[src/rtl/arbiter_requester.sv]
// rtl/arbiter_requester.sv - burst requester for one round-robin arbiter port
// Optional grant-wait timeout: define ARB_REQ_TIMEOUT_EN to build the wait
// counter; without it o_timeout is tied low.
module arbiter_requester #(
   parameter int DATA_W      = 32,
   parameter int BURST_MAX   = 16,
   parameter int REQ_TIMEOUT = 64
) (
   input  logic                         i_clk,
   input  logic                         i_rst,
   input  logic                         i_start_valid,
   input  logic [$clog2(BURST_MAX)-1:0] i_start_len,
   output logic                         o_start_ready,
   input  logic                         i_data_valid,
   input  logic [DATA_W-1:0]            i_data,
   output logic                         o_data_ready,
   output logic                         o_req,
   input  logic                         i_grant,
   output logic                         o_bus_valid,
   output logic [DATA_W-1:0]            o_bus_data,
   output logic                         o_bus_last,
   input  logic                         i_bus_ready,
   output logic [15:0]                  o_burst_cnt,
   output logic                         o_timeout
);

   localparam int LEN_W = $clog2(BURST_MAX);

   typedef enum logic [1:0] {
      ST_IDLE    = 2'd0,
      ST_REQ     = 2'd1,
      ST_XFER    = 2'd2,
      ST_RELEASE = 2'd3
   } state_t;

   state_t           state;
   logic [LEN_W-1:0] len_q;
   logic [LEN_W-1:0] beat_cnt;
   logic             req_q;
   logic [15:0]      burst_cnt_q;

   logic             xfer_live;
   logic             is_last;
   logic             beat_fire;
   logic             start_fire;

   // Handshake outputs are combinational on the live bus signals but are
   // forced low while reset is applied so nothing moves during reset.
   always_comb begin
      xfer_live     = (state == ST_XFER) && !i_rst;
      is_last       = (beat_cnt == len_q);
      o_start_ready = (state == ST_IDLE) && !i_rst;
      o_bus_valid   = xfer_live && i_grant && i_data_valid;
      o_data_ready  = xfer_live && i_grant && i_bus_ready;
      o_bus_last    = xfer_live && is_last;
      o_bus_data    = i_data;
      beat_fire     = o_bus_valid && i_bus_ready;
      start_fire    = o_start_ready && i_start_valid;
   end

   assign o_req       = req_q;
   assign o_burst_cnt = burst_cnt_q;

   // Burst sequencing: request, stream beats while granted, then drop the
   // request for at least one cycle so the arbiter can rotate.
   always_ff @(posedge i_clk) begin
      if (i_rst) begin
         state       <= ST_IDLE;
         len_q       <= '0;
         beat_cnt    <= '0;
         req_q       <= 1'b0;
         burst_cnt_q <= '0;
      end else begin
         case (state)
            ST_IDLE: begin
               if (start_fire) begin
                  len_q    <= i_start_len;
                  beat_cnt <= '0;
                  req_q    <= 1'b1;
                  state    <= ST_REQ;
               end
            end
            ST_REQ: begin
               if (i_grant) begin
                  state <= ST_XFER;
               end
            end
            ST_XFER: begin
               // A dropped grant simply produces no beat_fire, so the
               // counter holds and the request stays up until it returns.
               if (beat_fire) begin
                  if (is_last) begin
                     req_q       <= 1'b0;
                     burst_cnt_q <= burst_cnt_q + 16'd1;
                     state       <= ST_RELEASE;
                  end else begin
                     beat_cnt <= beat_cnt + 1'b1;
                  end
               end
            end
            ST_RELEASE: begin
               // Wait for the arbiter to withdraw the grant before a new
               // command may be taken.
               if (!i_grant) begin
                  state <= ST_IDLE;
               end
            end
            default: begin
               state <= ST_IDLE;
               req_q <= 1'b0;
            end
         endcase
      end
   end

`ifdef ARB_REQ_TIMEOUT_EN
   localparam int WAIT_W = $clog2(REQ_TIMEOUT + 1);

   logic [WAIT_W-1:0] wait_cnt;
   logic              timeout_q;

   // Count ungranted REQ cycles; the flag is sticky until reset and the
   // request is never withdrawn because of it.
   always_ff @(posedge i_clk) begin
      if (i_rst) begin
         wait_cnt  <= '0;
         timeout_q <= 1'b0;
      end else if (start_fire) begin
         wait_cnt <= '0;
      end else if ((state == ST_REQ) && !i_grant &&
                   (wait_cnt != WAIT_W'(REQ_TIMEOUT))) begin
         wait_cnt <= wait_cnt + 1'b1;
         if (wait_cnt == WAIT_W'(REQ_TIMEOUT - 1)) begin
            timeout_q <= 1'b1;
         end
      end
   end

   assign o_timeout = timeout_q;
`else
   // No wait counter in this build; the comparison is constant false for any
   // usable timeout setting and keeps the parameter referenced.
   assign o_timeout = (REQ_TIMEOUT < 0);
`endif

endmodule

[config.mk]
export PLATFORM = asap7
export DESIGN_NAME = arbiter_requester
export DESIGN_NICKNAME = d
export VERILOG_FILES = /design/src/rtl/arbiter_requester.sv
export SDC_FILE = /design/constraint.sdc
export NUM_CORES = 1
export LEC_CHECK = 0
export ABC_AREA = 1
export BUFFER_PORTS_ARGS = -buffer_cell BUFx4_ASAP7_75t_R
export CAP_MARGIN = 20
export CORE_MARGIN = 1.2
export CORE_UTILIZATION = 40
export CORNER = BC
export CTS_BUF_LIST = BUFx4_ASAP7_75t_R BUFx8_ASAP7_75t_R BUFx16f_ASAP7_75t_R
export DETAILED_ROUTE_END_ITERATION = 16
export PLACE_DENSITY = 0.69
export SLEW_MARGIN = 20
export SYNTH_ARGS = -nofsm -noshare
export SYNTH_HDL_FRONTEND = slang
export SYNTH_SLANG_ARGS = --single-unit
export TNS_END_PERCENT = 30
[constraint.sdc]
# times in ps, capacitances in fF
create_clock -name i_clk -period 310 [get_ports i_clk]
set_input_delay 31 -clock i_clk [delete_from_list [all_inputs] [get_ports i_clk]]
set_output_delay 31 -clock i_clk [all_outputs]
set_load 1 [all_outputs]
==> impl_metrics.json, run 1 <==
{
  "status": "complete, no violations",
  "min_from": "i_rst",
  "finalSetupViolations": 0,
  "clk_pin_slew_ps": 22,
  "final_nets": 289,
  "num_rows": 31,
  "final_common_cell": "BUFx4",
  "netlist_instances": 249,
  "wire_per_inst_um": 1.54,
  "drive_above_1_share": 0.354,
  "rsz0062_at_grt": "no",
  "fin_skew_ps": 2.69,
  "cts.sinks": 27,
  "io-pin-count": 96,
  "fillers": 360,
  "antenna_left": 0,
  "cts_setup_buffers": 0,
  "drt_pass1_iterations": 2,
  "ff2ff_path_depth": 9,
  "max-slew-margin-rel": 0.803,
  "dp_hpwl_um": 384,
  "cts_resized": 0,
  "holdWs_ps": 9.97,
  "fin_tns_setup_ps": 0,
  "insertion_delay_ps": 41,
  "wl_m2_um": 188,
  "die_w_um": 11.0,
  "post-place-ws_ps": 73.6,
  "whs_endpoint": "o_burst_cnt[11]$_SDFFE_PP0P_",
  "rr_startpoint": "state[1]$_SDFFE_PP0P_",
  "gp_congestion": 0.535,
  "holdPathStages": 2,
  "period_share": 0.753,
  "finalPower_uw": 273,
  "grt_use_total": 0.0490,
  "rrSetupSlack_ps": 93,
  "m3_length_um": 221,
  "vias": 1822,
  "start_util": 0.416,
  "holdBufCountCts": 0,
  "cts_root_buf": "BUFx4",
  "die_height_um": 11.0,
  "grt_pass1_wl_um": 803,
  "min_path_type": "in2reg",
  "timing_hold_violations_final": 0,
  "crit_path_end_kind": "primary output",
  "timing.rr.end": "o_burst_cnt[9]$_SDFFE_PP0P_",
  "critPathRequiredTime_ps": 279,
  "drc": 0,
  "syn2layout_area_growth_pct": 7.66,
  "top_layer_used": "M6",
  "netlist_area_um2": 29.7,
  "critPathKind": "reg2out",
  "cts_tree": "built",
  "grt_pass1_vias": 1749,
  "fmax_ghz": 4.28,
  "synth-seq-cells": 27,
  "final_cell_mix": "BUFx4, NOR2x1, DFFHQNx1",
  "cp_max_fo": 5,
  "place_area_um2": 31.6,
  "wl_m4_um": 38,
  "p_leak_nw": 19.8,
  "arrival_ps": 202,
  "synth_seq_area_share": 0.265,
  "avgSynthCellArea_um2": 0.119,
  "powerDensity_nw_per_um2": 8530,
  "grt_max_degree": 16,
  "start_kind": "register",
  "htree_levels": 1,
  "fin_crit_ps": 233,
  "yosysWarnings": 1,
  "finalMaxSlewViolations": 0,
  "cts_made_buffers": 3,
  "via_per_inst": 5.92,
  "synthesis.nets": 291,
  "dieArea_um2": 121,
  "max_cap_violations": 0,
  "n_antenna_cell": 0,
  "ir_drop_v": 0.00302,
  "wl_um": 474,
  "io_buffers": 30,
  "drt_iter0_drc": 52,
  "synth_cell_types": 27,
  "clockBufferDepth": 2,
  "gr-total-overflow": 0,
  "worstMarginPinSlew_ps": 62.9,
  "core_region_area_um2": 71.4,
  "fin_ws_ps": 76.6,
  "final_area_um2": 32.0
}
==> synthesized netlist by cell type (all sizes together) <==
cell type / instances / area, µm²
DFFHQN: 27 / 7.87
OA21: 12 / 1.22
NAND3: 10 / 1.60
AND3: 7 / 0.612
NOR2: 39 / 3.82
XNOR2: 5 / 0.802
BUF: 37 / 2.96
INV: 29 / 1.36
AND2: 10 / 0.991
NAND2: 25 / 2.60
NOR3: 4 / 0.773
OR4: 1 / 0.102
TIELO: 1 / 0.0437
OAI21: 6 / 0.700
AOI21: 17 / 1.98
AO21: 10 / 0.875
XOR2: 8 / 1.28
AND4: 1 / 0.102
==> routing by layer <==
| metal | up-vias | GRT usage |
|---|---|---|
| M7 | - | 0 |
| M4 | 61 | 0.0203 |
| M2 | 932 | 0.107 |
| M5 | 16 | 0.0135 |
| M3 | 72 | 0.0959 |
| M6 | 0 | 0.00419 |
| M1 | 741 | - |
==> flip-flops by register name, indices dropped and copies added (netlist names) <==
register     count
o_burst_cnt     16
len_q            4
o_req            1
beat_cnt         4
state            2
==> layout make-up <==
type | count | area [µm²] | share of cell area
multi-input cells | 155 | 17.5 | 0.546
flip-flops and latches | 27 | 7.87 | 0.246
repair buffers | 30 | 3.06 | 0.0958
well taps | 62 | 1.81 | 0.0565
inverters | 29 | 1.36 | 0.0424
clock buffers | 3 | 0.306 | 0.00958
clock inverters | 1 | 0.0583 | 0.00182
tie cells | 1 | 0.0437 | 0.00137
==> per-stage QoR <==
stage,instances,utilization
6_report,308,0.448
3_3_place_gp,304,0.443
4_1_cts,308,0.448
2_1_floorplan,249,-
3_5_place_dp,304,0.443
5_1_grt,308,0.448
==> cells by family (layout without fill, tap and decap cells) <==
logic type,count (synthesis),in the layout,share of synthesized area
AND/OR/NAND/NOR,97,97,0.357
other,1,1,0.00147
XOR/XNOR,13,13,0.0702
flip-flops,27,27,0.265
AO/OA/AOI/OAI,45,45,0.161
buffers and inverters,66,63,0.145
==> worst max path at each step <==
stage | startpoint | endpoint | slack, ps
after floorplan | state[0]$_SDFFE_PP0P_ | beat_cnt[0]$_SDFFE_PP0P_ | 110
after global placement | i_rst | o_burst_cnt[9]$_SDFFE_PP0P_ | 76
after detailed placement | i_rst | o_burst_cnt[9]$_SDFFE_PP0P_ | 74
after CTS | beat_cnt[0]$_SDFFE_PP0P_ | o_bus_last | 75
after global routing | beat_cnt[3]$_SDFFE_PP0P_ | o_bus_last | 67
final | beat_cnt[0]$_SDFFE_PP0P_ | o_bus_last | 77
==> worst max-delay path, stage by stage (launching register included) <==
cell and delay [ps]:
DFFHQNx1 54, XNOR2x2 32, NAND2x2 13, NOR2x1 11, NAND2x1 17, NOR2x1 12
BUFx4 21
==> power breakdown <==
group          internal, mW  leakage [nW]  switching [mW]  total (mW)
logic                0.0269          15.1          0.0385      0.0654
registers             0.136          4.44         0.00483       0.141
clock network        0.0246         0.261          0.0417      0.0663
total                 0.188          19.8          0.0850       0.273
No activity file was read; power rests on OpenSTA's default activity.
==> inputs of run 2 (changes only) <==
- ABC_AREA: 1 -> 0
- PLACE_DENSITY: 0.69 -> 0.74
- clock period: 310 -> 200 ps (I/O delays scaled with it)
==> run 2 against run 1 <==
Against the previous run:
- the run now ends with setup timing unresolved
- combinational power up 36%
- final cell count down 10%
- clock power up 67%
- worst hold slack worse by 8.7 ps
- design area down 11%
- sequential cell count unchanged
- count of clock-buffer cells in the layout unchanged
- worst setup slack worse by 97 ps
- synthesized cell count down 20%
- via count down 8.7%
- critical path type unchanged
- highest routed layer unchanged
==> impl_metrics.json, run 2 <==
{
  "status": "complete, but fails checks",
  "failed_checks": "setup timing",
  "crit_path_end_kind": "primary output",
  "critPathRequiredTime_ps": 180,
  "drt_pass1_iterations": 3,
  "drive_above_1_share": 0.437,
  "place_inst": 263,
  "ys_async_sr_fraction": 0,
  "synth_top_area_frac": 0.335,
  "max-slew-margin-rel": 0.867,
  "fin_tns_setup_ps": -32.6,
  "final_cell_mix": "BUFx4, BUFx3, DFFHQNx1",
  "start_kind": "register",
  "powerDensity_nw_per_um2": 14600,
  "critPathKind": "reg2out",
  "n_antenna_cell": 0,
  "min_from": "i_start_len[1]",
  "worstMarginPinSlew_ps": 42.6,
  "rrSetupSlack_ps": -5,
  "switching_power_uw": 112,
  "core_region_area_um2": 55.5,
  "cts.sinks": 27,
  "antenna_left": 0,
  "vias": 1663,
  "synth-seq-cells": 27,
  "grt_max_degree": 22,
  "fin_skew_ps": 2.70,
  "min_path_type": "in2reg",
  "drt_iter0_drc": 13,
  "yosysWarnings": 1,
  "rr_startpoint": "beat_cnt[2]$_SDFFE_PP0P_",
  "max_cap_violations": 0,
  "cp_cell_sequence": "XOR2x2, OR4x1, BUFx6f, OR4x1, INVx1, BUFx4f",
  "gr-total-overflow": 0,
  "period_share": 1.10,
  "syn2layout_area_growth_pct": 20.5,
  "ys_top_cells_by_area": "DFFHQNx1, BUFx2, OR4x1, INVx1, XNOR2x1",
  "p_int_uw": 300,
  "holdPathStages": 2,
  "timing.rr.end": "o_burst_cnt[4]$_SDFFE_PP0P_",
  "layout.cells.non_filler": 276,
  "rsz0062_at_grt": "yes",
  "netlist_instances": 198,
  "gp_congestion": 0.536,
  "timing_hold_violations_final": 0,
  "p_leak_nw": 20.0,
  "cts_root_buf": "BUFx4",
  "via_per_inst": 6.03,
  "insertion_delay_ps": 42,
  "final_nets": 265,
  "synth.largest_area_cell": "DFFHQNx1",
  "dp_hpwl_um": 315,
  "wl_um": 417,
  "cts_tree": "built",
  "clkPwrFrac": 0.270,
  "synthTopCellsByCount": "BUFx2, DFFHQNx1, INVx1",
  "start_util": 0.424,
  "die_height_um": 10.1,
  "cp_max_fo": 2,
  "ff2ff_path_depth": 7,
  "netlist_area_um2": 23.5,
  "grt_pass1_wl_um": 664,
  "whs_endpoint": "len_q[1]$_SDFFE_PP0P_",
  "largest_register_ffs": 16,
  "arrival_ps": 201,
  "die_w_um": 10.1,
  "final_common_cell": "BUFx4",
  "synth_cell_types": 30,
  "clockBufferDepth": 2,
  "yosysMostFrequentCell": "BUFx2",
  "dieArea_um2": 101,
  "fin_ws_ps": -20.8,
  "fmax_ghz": 4.53,
  "fin_crit_ps": 221,
  "drc": 0,
  "seqPwrFrac": 0.514,
  "finalMaxSlewViolations": 0,
  "max_stage_delay_ps": 43,
  "htree_levels": 1,
  "grt_pass1_vias": 1524,
  "io-pin-count": 96,
  "wire_per_inst_um": 1.51,
  "grt_use_total": 0.0497,
  "synth_ff_type": "DFFHQNx1",
  "ir_drop_v": 0.00419,
  "utilization": 0.510,
  "finalSetupViolations": 4,
  "io_buffers": 30,
  "crit_top_cell": "OR4x1",
  "synth_seq_area_share": 0.335,
  "synthesis.nets": 240,
  "avgSynthCellArea_um2": 0.119,
  "cpMaxStageDelayCell": "DFFHQNx1",
  "pwr-share-comb": 0.216,
  "clk_pin_slew_ps": 23,
  "switching_share": 0.272,
  "cts_made_buffers": 3,
  "num_rows": 27
}
[run 2: changes by cell type after synthesis, moves of 10 or more]
cell,before,now
NOR2x1,32,4
NAND3x1,10,0
OA21x2,12,1
AOI21x1,17,0
OR4x1,1,11
[run 2: metal layers]
metal	wire length [µm]	GRT usage	vias to the layer above	share of wire
M2	163	0.106	830	0.39
M3	186	0.0931	94	0.45
M4	46	0.0234	66	0.11
M6	1	0.00260	0	0.0024
M5	20	0.0193	8	0.048
M1	-	-	665	-
M7	0	0	-	0
[run 2: through the flow]
| step | worst slack, ps | hold WS [ps] | total power [mW] | area, µm² |
|---|---|---|---|---|
| after floorplan | 1.62 | 24.8 | 0.284 | 23.5 |
| after global placement | 4.95 | 40.0 | 0.291 | 27.1 |
| after detailed placement | 2.49 | 40.0 | 0.292 | 27.1 |
| after CTS | -27.3 | 1.05 | 0.404 | 28.0 |
| after global routing | -25.9 | 0.131 | 0.422 | 28.3 |
| final | -20.8 | 1.30 | 0.412 | 28.3 |
[run 2: worst max-delay path, delay by kind of cell (launching register included)]
family	cells	cell delay (ps)
DFF	1	43
xor gates and xnor gates	1	22
buffers and inverters	3	36
and+or+nand+nor	2	57
[run 2: worst max-delay path by stage]
stage | cells past startpoint | to | start
final | 6 | o_bus_last | beat_cnt[2]$_SDFFE_PP0P_
after global routing | 6 | o_bus_last | beat_cnt[2]$_SDFFE_PP0P_
after CTS | 7 | o_bus_last | beat_cnt[1]$_SDFFE_PP0P_
after detailed placement | 6 | o_burst_cnt[4]$_SDFFE_PP0P_ | beat_cnt[2]$_SDFFE_PP0P_
after global placement | 6 | o_burst_cnt[4]$_SDFFE_PP0P_ | len_q[3]$_SDFFE_PP0P_
after floorplan | 6 | o_burst_cnt[15]$_SDFFE_PP0P_ | beat_cnt[2]$_SDFFE_PP0P_
[run 2: repair_timing]
item | in CTS | in global routing
setup buffers | 4 | 4
setup endpoints to repair | 1 | 13
resized for setup | 1 | 3
hold buffers | 1 | 0
hold endpoints to repair | 2 | 0
cloned | 0 | 1
pin swaps | 5 | 8
[run 2: area by class of cell]
type	instances	area [µm²]
tie	1	0.0437
tap	54	1.57
sequential	27	7.87
inverter	25	1.11
clock inverter	1	0.117
fill	289	27.2
timing repair buffer	62	6.04
clock buffer	3	0.306
multi-input combinational	103	11.3
[run 2: power groups by stage]
| stage | registers (mW) | clock network [mW] | logic, mW |
|---|---|---|---|
| 5_1_grt | 0.212 | 0.117 | 0.0925 |
| 4_1_cts | 0.212 | 0.112 | 0.0806 |
| 2_1_floorplan | 0.221 | 0 | 0.0632 |
| 3_5_place_dp | 0.220 | 0 | 0.0712 |
| 3_3_place_gp | 0.220 | 0 | 0.0712 |
| 6_report | 0.212 | 0.111 | 0.0890 |
[run 2: logic make-up (layout without fill, tap and decap cells)]
family,after synthesis,count (layout),synth area share
and+or+nand+nor,70,70,0.282
buffers and inverters,67,91,0.184
DFF,27,27,0.335
AOI/OAI and AO/OA,18,18,0.0911
xor gates and xnor gates,15,15,0.106
other,1,1,0.00186
